$ cat src/rtl/uart_rx_port.sv
// uart_rx_port: 8N1 serial receiver with a small read FIFO, mapped onto the core load path.
// Define UART_RX_PARITY_EN to receive 8E1 frames (parity checked ahead of the stop bit).
module uart_rx_port #(
    parameter int         CLKS_PER_BIT = 434,
    parameter int         FIFO_DEPTH   = 4,
    parameter logic [7:0] DATA_ADDR    = 8'hF8,
    parameter logic [7:0] STATUS_ADDR  = 8'hF9
) (
    input  logic       clk,
    input  logic       rst,
    input  logic       rxd,
    input  logic [7:0] Address,
    input  logic       RdEn,
    output logic [7:0] RegData,
    output logic       RxValid,
    output logic       RxErr
);
    // state    | meaning
    // S_IDLE   | line idle, waiting for a falling edge
    // S_START  | half-bit wait, then confirm start bit (else glitch)
    // S_DATA   | eight data samples, LSB first
    // S_PARITY | even-parity sample (8E1 build only)
    // S_STOP   | stop-bit sample: push byte or flag framing error
    // S_BRK    | line held low after a framing error, wait for idle

    localparam int PTR_W  = $clog2(FIFO_DEPTH);
    localparam int CNT_W  = PTR_W + 1;
    localparam int BAUD_W = $clog2(CLKS_PER_BIT);
    localparam logic [BAUD_W-1:0] BIT_LAST  = BAUD_W'(CLKS_PER_BIT - 1);
    localparam logic [BAUD_W-1:0] HALF_LAST = BAUD_W'(CLKS_PER_BIT / 2 - 1);

    typedef enum logic [2:0] {
        S_IDLE,
        S_START,
        S_DATA,
`ifdef UART_RX_PARITY_EN
        S_PARITY,
`endif
        S_STOP,
        S_BRK
    } state_t;

    state_t              state;
    logic [1:0]          sync_q;
    logic                rxs;
    logic [BAUD_W-1:0]   baud_cnt;
    logic                baud_tc;
    logic [2:0]          bit_cnt;
    logic [7:0]          shreg;
    logic                stop_tc;
    logic                push_evt;
    logic                frame_evt;

    logic [7:0]          mem [FIFO_DEPTH];
    logic [PTR_W-1:0]    wr_ptr;
    logic [PTR_W-1:0]    rd_ptr;
    logic [CNT_W-1:0]    count;
    logic                full;
    logic                pop;
    logic                do_push;
    logic                ovr_evt;
    logic                clr_flags;
    logic                overrun;
    logic                frame_err;
    logic                parity_err;

    always_ff @(posedge clk or negedge rst) begin
        if (!rst) begin
            sync_q <= 2'b11;
        end else begin
            sync_q <= {sync_q[0], rxd};
        end
    end
    assign rxs = sync_q[1];

    assign baud_tc = (baud_cnt == '0);

    always_ff @(posedge clk or negedge rst) begin
        if (!rst) begin
            state    <= S_IDLE;
            baud_cnt <= '0;
            bit_cnt  <= '0;
            shreg    <= '0;
        end else begin
            // Sampling states share one reload-on-terminal-count baud timer.
            if (state != S_IDLE && state != S_BRK) begin
                baud_cnt <= baud_tc ? BIT_LAST : baud_cnt - BAUD_W'(1);
            end
            case (state)
                S_IDLE: begin
                    if (!rxs) begin
                        state    <= S_START;
                        baud_cnt <= HALF_LAST;
                        bit_cnt  <= '0;
                    end
                end
                S_START: begin
                    if (baud_tc) state <= rxs ? S_IDLE : S_DATA;
                end
                S_DATA: begin
                    if (baud_tc) begin
                        shreg   <= {rxs, shreg[7:1]};
                        bit_cnt <= bit_cnt + 3'd1;
`ifdef UART_RX_PARITY_EN
                        if (bit_cnt == 3'd7) state <= S_PARITY;
`else
                        if (bit_cnt == 3'd7) state <= S_STOP;
`endif
                    end
                end
`ifdef UART_RX_PARITY_EN
                S_PARITY: begin
                    if (baud_tc) state <= S_STOP;
                end
`endif
                S_STOP: begin
                    if (baud_tc) state <= rxs ? S_IDLE : S_BRK;
                end
                S_BRK: begin
                    if (rxs) state <= S_IDLE;
                end
                default: state <= S_IDLE;
            endcase
        end
    end

    assign stop_tc   = (state == S_STOP) && baud_tc;
    assign frame_evt = stop_tc && !rxs;

`ifdef UART_RX_PARITY_EN
    logic par_bad;
    logic par_evt;

    assign par_evt  = (state == S_PARITY) && baud_tc && (rxs != ^shreg);
    assign push_evt = stop_tc && rxs && !par_bad;

    always_ff @(posedge clk or negedge rst) begin
        if (!rst) begin
            par_bad    <= 1'b0;
            parity_err <= 1'b0;
        end else begin
            if (state == S_IDLE) par_bad <= 1'b0;
            else if (par_evt)    par_bad <= 1'b1;
            parity_err <= par_evt | (parity_err & ~clr_flags);
        end
    end
`else
    assign push_evt   = stop_tc && rxs;
    assign parity_err = 1'b0;
`endif

    assign full      = (count == CNT_W'(FIFO_DEPTH));
    assign RxValid   = (count != '0);
    assign pop       = RdEn && (Address == DATA_ADDR) && RxValid;
    assign clr_flags = RdEn && (Address == STATUS_ADDR);
    // A pop on the same edge frees the slot, so a push into a full FIFO still lands.
    assign do_push   = push_evt && (!full || pop);
    assign ovr_evt   = push_evt && full && !pop;

    always_ff @(posedge clk) begin
        if (do_push) mem[wr_ptr] <= shreg;
    end

    always_ff @(posedge clk or negedge rst) begin
        if (!rst) begin
            wr_ptr    <= '0;
            rd_ptr    <= '0;
            count     <= '0;
            overrun   <= 1'b0;
            frame_err <= 1'b0;
        end else begin
            if (do_push) wr_ptr <= wr_ptr + PTR_W'(1);
            if (pop)     rd_ptr <= rd_ptr + PTR_W'(1);
            case ({do_push, pop})
                2'b10:   count <= count + CNT_W'(1);
                2'b01:   count <= count - CNT_W'(1);
                default: count <= count;
            endcase
            overrun   <= ovr_evt   | (overrun   & ~clr_flags);
            frame_err <= frame_evt | (frame_err & ~clr_flags);
        end
    end

    assign RxErr = overrun | frame_err | parity_err;

    always_comb begin
        RegData = 8'h00;
        if (Address == DATA_ADDR) begin
            if (RxValid) RegData = mem[rd_ptr];
        end else if (Address == STATUS_ADDR) begin
            RegData = {4'b0000, parity_err, frame_err, overrun, RxValid};
        end
    end

endmodule

$ cat config.mk
export PLATFORM = ihp-sg13g2
export DESIGN_NAME = uart_rx_port
export DESIGN_NICKNAME = d
export VERILOG_FILES = /design/src/rtl/uart_rx_port.sv
export SDC_FILE = /design/constraint.sdc
export NUM_CORES = 1
export LEC_CHECK = 0
export BUFFER_PORTS_ARGS = -buffer_cell sg13g2_buf_4
export CAP_MARGIN = 25
export CORE_MARGIN = 17
export CORE_UTILIZATION = 55
export CTS_BUF_LIST = sg13g2_buf_4 sg13g2_buf_8 sg13g2_buf_16
export CTS_CLUSTER_DIAMETER = 60
export DETAILED_ROUTE_END_ITERATION = 6
export PLACE_DENSITY = 0.86
export SYNTH_ARGS = -nofsm -noshare
export SYNTH_HDL_FRONTEND = slang
export SYNTH_SLANG_ARGS = --single-unit
$ cat constraint.sdc
create_clock -name clk -period 3.02 [get_ports clk]
set_input_delay 0.604 -clock clk [delete_from_list [all_inputs] [get_ports clk]]
set_output_delay 0.604 -clock clk [all_outputs]
set_load 0.01 [all_outputs]
**Yosys cells after proc, flatten, opt, wreduce, memory -nomap -nowiden**

Memories as Yosys holds them, arrays and structs flattened.
Cells that the tools add are included.

- $add $sub $neg: 6
- Multipliers: 0
- Div/mod/pow operators: 0
- $lt $le $gt $ge: 0
- Equality and inequality tests: 17
- Shifts and indexed selects: 0
- Multiplexer cells: 22
- Bitwise gates (word level): 6
- Reduce and logical (&&, ||, !) cells: 23

Operators by type and width:

| kind | count |
|---|---|
| 9-bit 2-to-1 mux | 4 |
| 3-bit 2-to-1 mux | 10 |
| 8-bit equality test, second input constant | 2 |
| 8-bit 2-to-1 mux | 2 |
| 3-bit case mux with 5 select lines | 1 |
| 2-bit inequality test, second input constant | 6 |
| 3-bit case mux with 2 select lines | 2 |
| 1-bit logical AND | 10 |
| 3-bit equality test, second input constant | 3 |
| 9-bit logical NOT | 1 |
| 9-bit by 1-bit subtractor with 9-bit output, second input constant | 1 |
| 3-bit by 1-bit adder with 3-bit output, second input constant | 2 |
| 3-bit by 2-bit equality test with 1-bit output, second input constant | 2 |
| 6-bit AND reduction | 1 |
| 3-bit nonzero test | 2 |
| 2-bit by 1-bit adder with 2-bit output, second input constant | 2 |
| 2-bit nonzero test | 2 |
| 3-bit by 1-bit equality test with 1-bit output, second input constant | 1 |
| 1-bit logical NOT | 3 |
| 3-bit logical NOT | 1 |
| 3-bit inequality test, second input constant | 1 |
| 1-bit bitwise OR | 3 |
| 3-bit AND reduction | 1 |
| 3-bit by 1-bit subtractor with 3-bit output, second input constant | 1 |
| other kinds (8) | 10 |

- Bits in registers: 34
- Latch bits: 0
- Bits in writable memories: 32
- Memory bits (read-only): 0
- Input port bits: 12
- Output and inout port bits: 10
- Word-level logic and storage cells: 85
- Memories: 1

Memories:

| memory | depth | width | rd ports | clocked after memory_dff | write ports | RTL line | text |
|---|---|---|---|---|---|---|---|
| mem | 4 | 8 | 1 | 0 | 1 | 54 | `logic [7:0] mem [FIFO_DEPTH];` |

**Logic depth before layout (Yosys ltp)**

Gate-level depths: netlist of run 1.

- Depth in word-level cells: 7
- Mapped depth: 6
- Mapped depth without buffers: 5

**Least setup slack after synthesis of run 1**

OpenSTA, ideal clock, no wires.

- Kind: input-to-output
- Start: in Address[4]
- End: out RegData[3]
- Data arrival time: 1209 ps
- Data required time: 2416 ps
- Setup slack: 1207 ps
- Stages on the path: 4
- Path buffers: 0
- Cell sequence: and3_1 nand3_1 nor3_1 and2_1

- Word-level cells in the longest chain between the ends: 2

RTL lines:

| what | RTL line | text |
|---|---|---|
| start: declaration | 12 | `input logic [7:0] Address,` |
| 8-bit equality test | 188 | `if (Address == DATA_ADDR) begin` |
| 8-bit 2-to-1 mux | 188 |  |
| end: declaration | 14 | `output logic [7:0] RegData,` |

No other way between the ends.

**Worst setup path after layout of run 1**

- Start: in Address[4]
- End: out RegData[6]

The elaborated chain is that of the path after synthesis.

==> summary.md, run 1 <==
| Metric | Value |
|---|---|
| CTS resizes | 0 |
| Post-DP HPWL | roughly 6.5 mm |
| Max-cap violations | 0 |
| Startpoint Class | input pin |
| Cell depth of the worst hold path | 0 |
| Hold Vio Cnt, Final | 0 |
| Final Setup Violations | 0 |
| Yosys reg bits | between 60 and 70 |
| Status | complete, but fails checks |
| Net Sw Frac | 17.4% |
| CP Cell Sequence | buf_4 > and3_1 > nand3_1 > nor3_1 > and2_1 > buf_4 |
| Synth warn | 1 |
| Clock sink total | 66 |
| Max-fanout violation count | 1 |
| Fillers | 400 |
| Dpl cell area | 6250 µm² |
| Area contributors post-synth | dfrbpq_1 57%, mux2_1 13%, mux4_1 5.3%, nand3_1 2.2%, nor3_1 2.2% |
| Synth top area share | between 50% and 60% |
| Post-Layout Cell Count | 351 |
| Root Buffer | buf_4 |
| Vias in the first global route | roughly 2300 |
| Initial core utilization | 57.3% |
| CP arrival | approximately 1.7 ns |
| Die area | about 18000 µm² |
| Die width | about 140 µm |
| Metal3 Usage GRT | between 10% and 20% |
| CTS Buf Count | 17 |
| Cell leakage power | between 200 and 250 nW |
| Fin crit share | about three quarters |
| Pint | around 2.2 mW |
| IO buf count | 21 |
| Drt pass-1 iters | 4 |
| Power density cells | 378 nW/µm² |
| CTS Hold Buffers Added | 0 |
| Distinct cells, synth | 30 |
| Initial antenna violation count | 0 |
| Max Freq | around 440 MHz |
| Total GRT Usage | between 7 and 8% |
| Crit-path slowest cell | nor3_1 |
| CP endpoint kind | primary output |
| N_taps | 0 |
| Mapped Area | around 5700 µm² |
| Power share of the clock group | a little over two fifths |
| Area grow syn2layout | 23.8% |
| Via/cell ratio | around 6.3 |
| Largest net degree at the start of global routing | 17 |
| Worst-Skew Late Latency | 0.46 ns |
| Final ANT Viol Nets | 0 |
| Min Hold Slack | 0.197 ns |
| Clock Tree Buf Depth | 2 |
| Clock-pin slew on the worst setup and hold paths | 0.03 ns |
| Floorplan die height | around 140 µm |
| Setup Crit Path Kind | input pin to primary output |
| Cell mode on critical path | buf_4 |
| Total wire length | 9.06 mm |
| Fraction of layout cells with a size suffix above 1 | between 10% and 20% |
| H-tree depth | 4 |
| Leading area contributor after synthesis | dfrbpq_1 |
| Number of remaining DRC errors | 0 |
| Fin area | 7070 µm² |
| Max-slew violation count | 0 |
| Seq/Total Area, Yosys | between 50% and 60% |
| Post-synthesis cell count | 266 |
| Fin util | approximately 71% |
| Layout net count | 351 |
| GR Metal4 Demand/Resource | less than 1% |
| Global-route wire length before repair | between 15 and 20 mm |
| FP Rows | 26 |
| Most frequent cells in the layout | 66 x dfrbpq_1, 40 x mux2_1, 32 x tiehi |
| RSZ-0062 raised after global routing | no |
| Largest stage delay, worst path | between 0.4 and 0.5 ns |
| Pre-CTS WS | approximately 0.74 ns |
| Setup tns final | 0 ns |
| TritonCTS clock tree | done |
| Placed cells | 320 |
| Final global-route overflow total | 0 |
| Power, Total | between 2 and 3 mW |
| Hold Path Class | flop to flop |
| VDD IR-drop max | roughly 2.0 mV |
| Metal2 usage in global routing | about a fifth |
| Most common cell after layout, fill and taps aside | dfrbpq_1 |
| Area of the core | between 9000 and 10000 µm² |
| Drt wl/cell | around 26 µm |
| Detailed-route via count | about 2200 |
| Worst Path Max Fanout | 5 |
| Psw | ~0.46 mW |
| Slew headroom | 76.5% |
| Worst-Margin Slew | roughly 0.6 ns |
| Setup ws final | approximately 0.72 ns |
| GPL Wtd Cong | between 0.4 and 0.5 |
| Final Skew | around 0.0053 ns |
| Failing checks | fanout limit |
| I/O pin cnt | 22 |
| Combinational fraction of design power | 7.4% |
| Minimum clock period after layout | between 2 and 2.5 ns |
| GRT busiest layer | Metal2 |
| Reg2reg path depth | 5 |
| Crit path required time | roughly 2.4 ns |
| Part of the power in registers | between 50% and 60% |
| Antenna Cells | 0 |
| DR iter-0 viols | 150 |
| Post-CTS Setup Inserts | 0 |
| Synthesized area per cell | ~21 µm² |
[critical path: cells and delay by family]
family / cells / cell delay, ns
simple gates: 4 / 0.93
buf+inv: 2 / 0.17
[routing by layer]
layer | routed length [µm] | vias to the layer above
Metal5 | 0 | -
Metal4 | 250 | 0
Metal3 | 3850 | 60
Metal2 | 4960 | 1015
Metal1 | - | 1147
[cell type report]
cell class	instances	area [µm²]	area share, %
sequential	66	3230	45.8
tie	32	232	3.29
clock inverter	14	76.2	1.08
multi-input combinational	176	2320	32.9
timing repair buffer	33	392	5.55
inverter	13	70.8	1.00
clock buffer	17	740	10.5
[path summary, 6_finish.rpt]
check | to | slack [ns] | startpoint
min in group asynchronous | sync_q[0] | 0.34 | rst
max in group asynchronous | state[1] | 2.13 | rst
min reg2reg | sync_q[1] | 0.20 | sync_q[0]
max reg2reg | mem[0][7] | 1.23 | baud_cnt[2]
min | sync_q[1] | 0.20 | sync_q[0]
max | RegData[6] | 0.72 | Address[4]
[sequential cells by signal (all words and copies together) (netlist names)]
signal	flops
baud_cnt	9
bit_cnt	3
count	3
frame_err	1
mem	32
overrun	1
rd_ptr	2
shreg	8
state	3
sync_q	2
wr_ptr	2
[Yosys cell counts]
cell type and instances:
nand3_1 14, xnor2_1 4, and2_1 7, or3_1 3, or2_1 5, nand4_1 5
tiehi 1, a21oi_1 8, nor2b_1 7, nand3b_1 4, o21ai_1 10, mux4_1 8
xor2_1 2, nor3_1 14, inv_1 13, nand2b_1 6, nor4_1 1, buf_1 10
nand2_1 10, a221oi_1 5, a21o_1 2, nand2_2 1, dfrbpq_1 66, or4_1 3
a22oi_1 2, nor2_1 9, nor4_2 2, and3_1 3, and3_2 1, mux2_1 40
[kinds of logic (layout without fill, tap and decap cells)]
| kind of cell | Yosys count | after routing | share of synthesized area [%] |
|---|---|---|---|
| xor gates and xnor gates | 6 | 6 | 1.53 |
| DFF | 66 | 66 | 56.7 |
| other | 1 | 32 | 0.127 |
| buffers and inverters | 23 | 77 | 2.51 |
| AOI/OAI and AO/OA | 27 | 27 | 4.96 |
| muxes | 48 | 48 | 18.1 |
| and+or+nand+nor | 95 | 95 | 16.2 |
[power groups by stage]
stage                     registers [mW]  clock network (mW)  logic [mW]
after floorplan                     1.34                   0       0.153
after global placement              1.35                   0       0.185
after detailed placement            1.35                   0       0.193
after CTS                           1.34                1.15       0.197
after global routing                1.34                1.20       0.221
final                               1.34                1.13       0.199
No activity file was read; power rests on OpenSTA's default activity.
==> run 2: changes to the inputs <==
Settings changed: ABC_AREA set to 1, CORE_UTILIZATION 55 to 54, PLACE_DENSITY 0.86 to 0.88.
Clock period 3.02 ns to 1.9 ns, I/O delays scaled along.
==> run 2 against run 1 <==
Compared with the run above: the run still ends with fanout limit unresolved; wire length rose by 5.2%; global-route usage fell by 0.14 points; combinational power up 88%.
==> summary.md, run 2 <==
| Metric | Value |
|---|---|
| Status | complete, but fails checks |
| Failing checks | fanout limit |
| CTS Buf Count | 17 (unchanged) |
| Fraction of layout cells with a size suffix above 1 | 15.1% (+3.1 points) |
| Fin crit share | 93.3% |
| Die area | 19200 µm² (+4.0%) |
| Mapped Area | 5900 µm² (+3.4%) |
| CP arrival | 1.39 ns (-0.30 ns) |
| Die width | 139 µm (+2.0%) |
| Largest regs | mem x32, baud_cnt x9, shreg x8 |
| Global-route wire length before repair | 16.3 mm (+8.3%) |
| Main synth FF type | dfrbpq_1 |
| H-tree depth | 4 (unchanged) |
| Max Freq | around 560 MHz |
| Area of the core | 10600 µm² (+6.8%) |
| Clock sink total | 66 (unchanged) |
| Clock-pin slew on the worst setup and hold paths | 0.03 ns (about the same) |
| Root Buffer | buf_4 |
| Setup Crit Path Kind | flop to primary output |
| Top reg by flops | mem |
| Synthesized area per cell | 16.1 µm² (-25%) |
| Worst Path Max Fanout | 8 (+3) |
| Minimum clock period after layout | between 1.5 and 2 ns |
| Dpl cell area | 6370 µm² (+1.9%) |
| Post-DP HPWL | 6.86 mm (+5.5%) |
| Leading area contributor after synthesis | dfrbpq_1 |
| Layout net count | 457 (+30%) |
| Worst-Skew Late Latency | 0.45 ns (about the same) |
| Drt wl/cell | 20.9 µm (-19%) |
| Floorplan die height | 139 µm (+2.0%) |
| Cell leakage power | 266 nW (+11%) |
| Final Setup Violations | 0 (unchanged) |
| Largest net degree at the start of global routing | 17 (unchanged) |
| Most frequent cells in the layout | 75 x nand2_1, 66 x dfrbpq_1, 56 x o21ai_1 |
| Area contributors post-synth | dfrbpq_1 55%, nand2_1 9.2%, o21ai_1 8.6%, a21oi_1 3.7%, inv_1 3.4% |
| IO buf count | 21 (unchanged) |
| I/O pin cnt | 22 (unchanged) |
| Post-synthesis cell count | 367 (+38%) |
| Max-slew violation count | 0 (unchanged) |
| Vias in the first global route | 2687 (+15%) |
| Total GRT Usage | 7.28% (-0.14 points) |
| Max-fanout violation count | 1 (unchanged) |
| Post-CTS Setup Inserts | 0 (unchanged) |
| Startpoint Class | flop |
| Setup tns final | 0 ns (unchanged) |
| TritonCTS clock tree | done |
| Fin area | 7190 µm² (+1.8%) |
| Area grow syn2layout | 21.9% |
| Power density cells | 595 nW/µm² (+57%) |
| Setup ws final | 0.128 ns (-0.597 ns) |
| Total wire length | 9.53 mm (+5.2%) |
| Final Skew | 0.00546 ns (+0.000183 ns) |
| Drt pass-1 iters | 4 (unchanged) |
| VDD IR-drop max | 6.44 mV (+220%) |
| Crit-path slowest cell | dfrbpq_1 |
| GPL Wtd Cong | 0.477 (+5.3%) |
| Fin util | 67.7% (-3.3 points) |
| Hold Vio Cnt, Final | 0 (unchanged) |
| Crit path required time | 1.52 ns (-0.90 ns) |
| Detailed-route via count | 2642 (+19%) |
| Clock Tree Buf Depth | 2 (unchanged) |
| Hold Path Class | input pin to flop |
| CP endpoint kind | primary output |
| Critical path buffers and inverters | 4 (+2) |
| Fillers | 497 (+24%) |
| Synth top area share | 54.8% (-1.9 points) |
| Cell mode on critical path | buf_4 |
| Max-cap violations | 0 (unchanged) |
| DR iter-0 viols | 227 (+51%) |
| Distinct cells, synth | 31 (+3.3%) |
| Final ANT Viol Nets | 0 (unchanged) |
| Slew headroom | 87.0% (+10 points) |
| Antenna Cells | 0 (unchanged) |
| FP Rows | 27 (+3.8%) |
| Synth warn | 1 (unchanged) |
| Largest stage delay, worst path | 0.20 ns (-0.24 ns) |
| Initial core utilization | 55.5% (-1.8 points) |
| N_taps | 0 (unchanged) |
| Seq/Total Area, Yosys | 54.8% (-1.9 points) |
| Yosys reg bits | 66 (unchanged) |
| Max reg flops | 32 (unchanged) |
| Via/cell ratio | 5.78 (-8.7%) |
| Initial antenna violation count | 0 (unchanged) |
| Final global-route overflow total | 0 (unchanged) |
| Min Hold Slack | 0.0460 ns (-0.151 ns) |
| Crit-path leading delay family | buffers and inverters |
| Pre-CTS WS | 0.328 ns (-0.416 ns) |
| Worst-Margin Slew | 0.326 ns (-0.263 ns) |
| Synth cell count leaders | 75 x nand2_1, 66 x dfrbpq_1, 56 x o21ai_1 |
| Most common cell after layout, fill and taps aside | nand2_1 |
| Most common cell in the netlist | nand2_1 |
| Number of remaining DRC errors | 0 (unchanged) |
| CP Cell Sequence | inv_1 > buf_4 > buf_2 > nand2b_1 > nand3_1 > a21oi_1 > buf_4 |
| RSZ-0062 raised after global routing | no |
==> run 2: power by group <==
part	internal [mW]	total (mW)	switching, mW
clock network	1.31	1.81	0.506
registers	2.03	2.10	0.0638
logic	0.161	0.375	0.214
==> run 2: per-layer routing <==
metal   wire (µm)  up-vias  part of all wire [%]  global-route usage (%)
Metal1          -     1383                     -                       -
Metal4        265        0                   2.8                  0.0242
Metal3       3820       73                    40                    10.3
Metal5          0        -                     0                       0
Metal2       5450     1186                    57                    20.0
==> run 2: layout make-up <==
| type | instances | area [µm²] | area share [%] |
|---|---|---|---|
| clock buffer | 17 | 740 | 10.3 |
| clock inverter | 14 | 76.2 | 1.06 |
| multi-input combinational | 246 | 2220 | 30.8 |
| tie | 32 | 232 | 3.23 |
| sequential | 66 | 3230 | 44.9 |
| timing repair buffer | 42 | 470 | 6.53 |
| inverter | 40 | 225 | 3.13 |
==> run 2: timing repair <==
action | 4_1_cts | 5_1_grt
setup endpoints to repair | 0 | 5
hold buffers | 0 | 0
resized for setup | 0 | 4
==> run 2: path summary, 6_finish.rpt <==
check / slack (ns) / depth (start not counted) / end / start
max: 0.13 / 7 / RegData[4] / rd_ptr[0]
min: 0.05 / 2 / sync_q[0] / rxd
max reg2reg: 0.44 / 7 / mem[2][5] / state[1]
min reg2reg: 0.19 / 0 / sync_q[1] / sync_q[0]
max in group asynchronous: 1.32 / 3 / shreg[1] / rst
min in group asynchronous: 0.13 / 1 / bit_cnt[1] / rst
==> run 2: per-stage QoR <==
step | instances | power (mW)
floorplan | 398 | 2.38
global placement | 426 | 2.45
detailed placement | 426 | 2.48
CTS | 457 | 4.30
global route | 457 | 4.43
finish | 457 | 4.28
==> run 2: cells by family (layout without fill, tap and decap cells) <==
family | Yosys count | count (layout) | share of synthesized area [%]
xor gates and xnor gates | 7 | 7 | 1.72
AOI/OAI and AO/OA | 86 | 86 | 13.6
DFF | 66 | 66 | 54.8
other | 1 | 32 | 0.123
buffers and inverters | 54 | 113 | 7.53
and+or+nand+nor | 153 | 153 | 22.3
==> run 3: changes to the inputs <==
Settings changed: BUFFER_PORTS_ARGS -buffer_cell sg13g2_buf_4 to -buffer_cell sg13g2_buf_2, CORE_ASPECT_RATIO set to 0.8, PLACE_DENSITY 0.88 to 0.86.
==> run 3 against run 2 <==
Compared with the run above: the flow still finishes with violations (fanout limit); highest routed layer unchanged; sequential share of layout area up 0.75 points; critical path type unchanged; power decreased by 0.16%; largest power group unchanged; critical endpoint is now RegData[6]; critical path depth fell by 1.
==> summary.md, run 3 (synthesis results as in run 2) <==
| Metric | Value |
|---|---|
| Dpl cell area | 6250 µm² (-1.9%) |
| Largest regs | mem x32, baud_cnt x9, shreg x8 |
| Power share of the clock group | 42.4% (about the same) |
| Power, Total | 4.28 mW (-0.16%) |
| Slew headroom | 86.0% (-0.96 points) |
| GPL Wtd Cong | 0.451 (-5.3%) |
| Crit path required time | 1.52 ns (about the same) |
| Part of the power in registers | 49.0% (about the same) |
| Register Area | 3230 µm² (unchanged) |
| Post-DP HPWL | 6.99 mm (+1.9%) |
| Failing checks | fanout limit |
| Initial core utilization | 56.0% (+0.49 points) |
| Fin area | 7080 µm² (-1.6%) |
| Total GRT Usage | 7.15% (-0.13 points) |
| Floorplan die height | 128 µm (-8.0%) |
| Setup ws final | 0.152 ns (+0.0238 ns) |
| Root Buffer | buf_4 |
| Global-route wire length before repair | 15.7 mm (-3.3%) |
| Max Freq | 572 MHz (+1.4%) |
| Antenna Cells | 0 (unchanged) |
| Worst-Margin Slew | 0.350 ns (+0.0240 ns) |
| Reg2reg setup slack | 0.34 ns (-0.10 ns) |
| Most common cell after layout, fill and taps aside | nand2_1 |
| Total wire length | 9.55 mm (+0.14%) |
| Clock Tree Buf Depth | 2 (unchanged) |
| Area of the core | 10500 µm² (-0.87%) |
| Fillers | 473 (-4.8%) |
| Detailed-route via count | 2610 (-1.2%) |
| Worst-Skew Late Latency | 0.45 ns (about the same) |
| Vias in the first global route | 2615 (-2.7%) |
| CTS Hold Buffers Added | 0 (unchanged) |
| Max-fanout violation count | 1 (unchanged) |
| Final ANT Viol Nets | 0 (unchanged) |
| Setup Crit Path Kind | flop to primary output |
| Setup crit start | rd_ptr[1] |
| Drt wl/cell | 20.9 µm (+0.14%) |
| Largest net degree at the start of global routing | 17 (unchanged) |
| CTS resizes | 0 (unchanged) |
| Top reg by flops | mem |
| Initial antenna violation count | 0 (unchanged) |
| Critical R2R Launch | state[1] |
| Minimum clock period after layout | 1.75 ns (-0.0238 ns) |
| TritonCTS clock tree | done |
| Power density cells | 604 nW/µm² (+1.5%) |
| Hold Path Class | input pin to flop |
| Reg2reg path depth | 7 (unchanged) |
| Clock sink total | 66 (unchanged) |
| Max-slew violation count | 0 (unchanged) |
| Area of the multi-input gates | 2220 µm² (+0.16%) |
| HP Start | rxd |
| Fin util | 67.1% (-0.52 points) |
| IO buf count | 21 (unchanged) |
| FP Rows | 24 (-11%) |
| Pint | 3.49 mW (-0.22%) |
| Drt pass-1 iters | 4 (unchanged) |
| CTS Buf Count | 17 (unchanged) |
| Layout net count | 457 (unchanged) |
| Net Sw Frac | 18.3% (+0.049 points) |
| Via/cell ratio | 5.71 (-1.2%) |
| Max reg flops | 32 (unchanged) |
| Cell leakage power | 269 nW (+1.2%) |
| Die area | 19200 µm² (+0.23%) |
| Post-CTS Setup Inserts | 0 (unchanged) |
| Fraction of layout cells with a size suffix above 1 | 15.1% (unchanged) |
| N_taps | 0 (unchanged) |
| CP endpoint kind | primary output |
| Status | complete, but fails checks |
| RSZ-0062 raised after global routing | no |
| Fin crit share | 92.0% (-1.3 points) |
| Hold Vio Cnt, Final | 0 (unchanged) |
| DR iter-0 viols | 143 (-37%) |
| Final Setup Violations | 0 (unchanged) |
| Worst Path Max Fanout | 8 (unchanged) |
| CP arrival | 1.37 ns (-0.02 ns) |
| End of the critical path | RegData[6] |
| Most frequent cells in the layout | 74 x nand2_1, 66 x dfrbpq_1, 56 x o21ai_1 |
| Area grow syn2layout | 19.9% |
| I/O pin cnt | 22 (unchanged) |
| Setup tns final | 0 ns (unchanged) |
| Max-cap violations | 0 (unchanged) |
| Final global-route overflow total | 0 (unchanged) |
| Crit Reg-Reg Endpoint | mem[2][3] |
| VDD IR-drop max | 10.2 mV (+58%) |
| Startpoint Class | flop |
| Psw | 0.784 mW (+0.11%) |
| Clock-pin slew on the worst setup and hold paths | 0.03 ns (about the same) |
| Pre-CTS WS | 0.246 ns (-0.0818 ns) |
| Number of remaining DRC errors | 0 (unchanged) |
| Die width | 151 µm (+8.9%) |
| Final Skew | 0.00531 ns (-0.000152 ns) |
| Combinational fraction of design power | 8.6% (about the same) |
| H-tree depth | 4 (unchanged) |
-- run 3: metrics by stage --
stage	instances	hold slack, ns
final	457	0.0363
after global routing	457	0.0209
after CTS	457	0.0248
after detailed placement	426	0.184
after global placement	426	0.185
after floorplan	398	0.184
-- run 3: power by group through the flow --
| stage | Combinational (mW) | Sequential (mW) | Clock, mW |
|---|---|---|---|
| 6_report | 0.368 | 2.10 | 1.81 |
| 5_1_grt | 0.410 | 2.10 | 1.90 |
| 4_1_cts | 0.364 | 2.10 | 1.83 |
| 3_5_place_dp | 0.359 | 2.12 | 0 |
| 3_3_place_gp | 0.342 | 2.11 | 0 |
| 2_1_floorplan | 0.283 | 2.10 | 0 |
-- run 3: worst max-delay path: stages (launching register included) --
cell and delay (ns):
dfrbpq_1 0.22, inv_1 0.14, buf_2 0.15, a21oi_1 0.11
o21ai_1 0.07, a21oi_1 0.10, buf_2 0.11
-- run 3: layout make-up --
class	instances	share of cell area, %
timing repair buffer	42	4.92
inverter	40	3.18
tie	32	3.28
sequential	66	45.7
clock buffer	17	10.5
clock inverter	14	1.08
multi-input combinational	246	31.4
-- run 3: layer usage --
metal / vias up / GRT usage (%) / wire length, µm
Metal3: 49 / 11.2 / 4120
Metal4: 0 / 0.0240 / 233
Metal2: 1177 / 18.2 / 5190
Metal1: 1384 / - / -
Metal5: - / 0 / 0
-- run 3: worst min path at each step --
stage | to | slack [ns] | cells past startpoint
detailed placement | sync_q[1] | 0.18 | 0
floorplan | sync_q[1] | 0.18 | 0
global route | sync_q[0] | 0.02 | 2
global placement | sync_q[1] | 0.18 | 0
finish | sync_q[0] | 0.04 | 2
CTS | sync_q[0] | 0.02 | 2
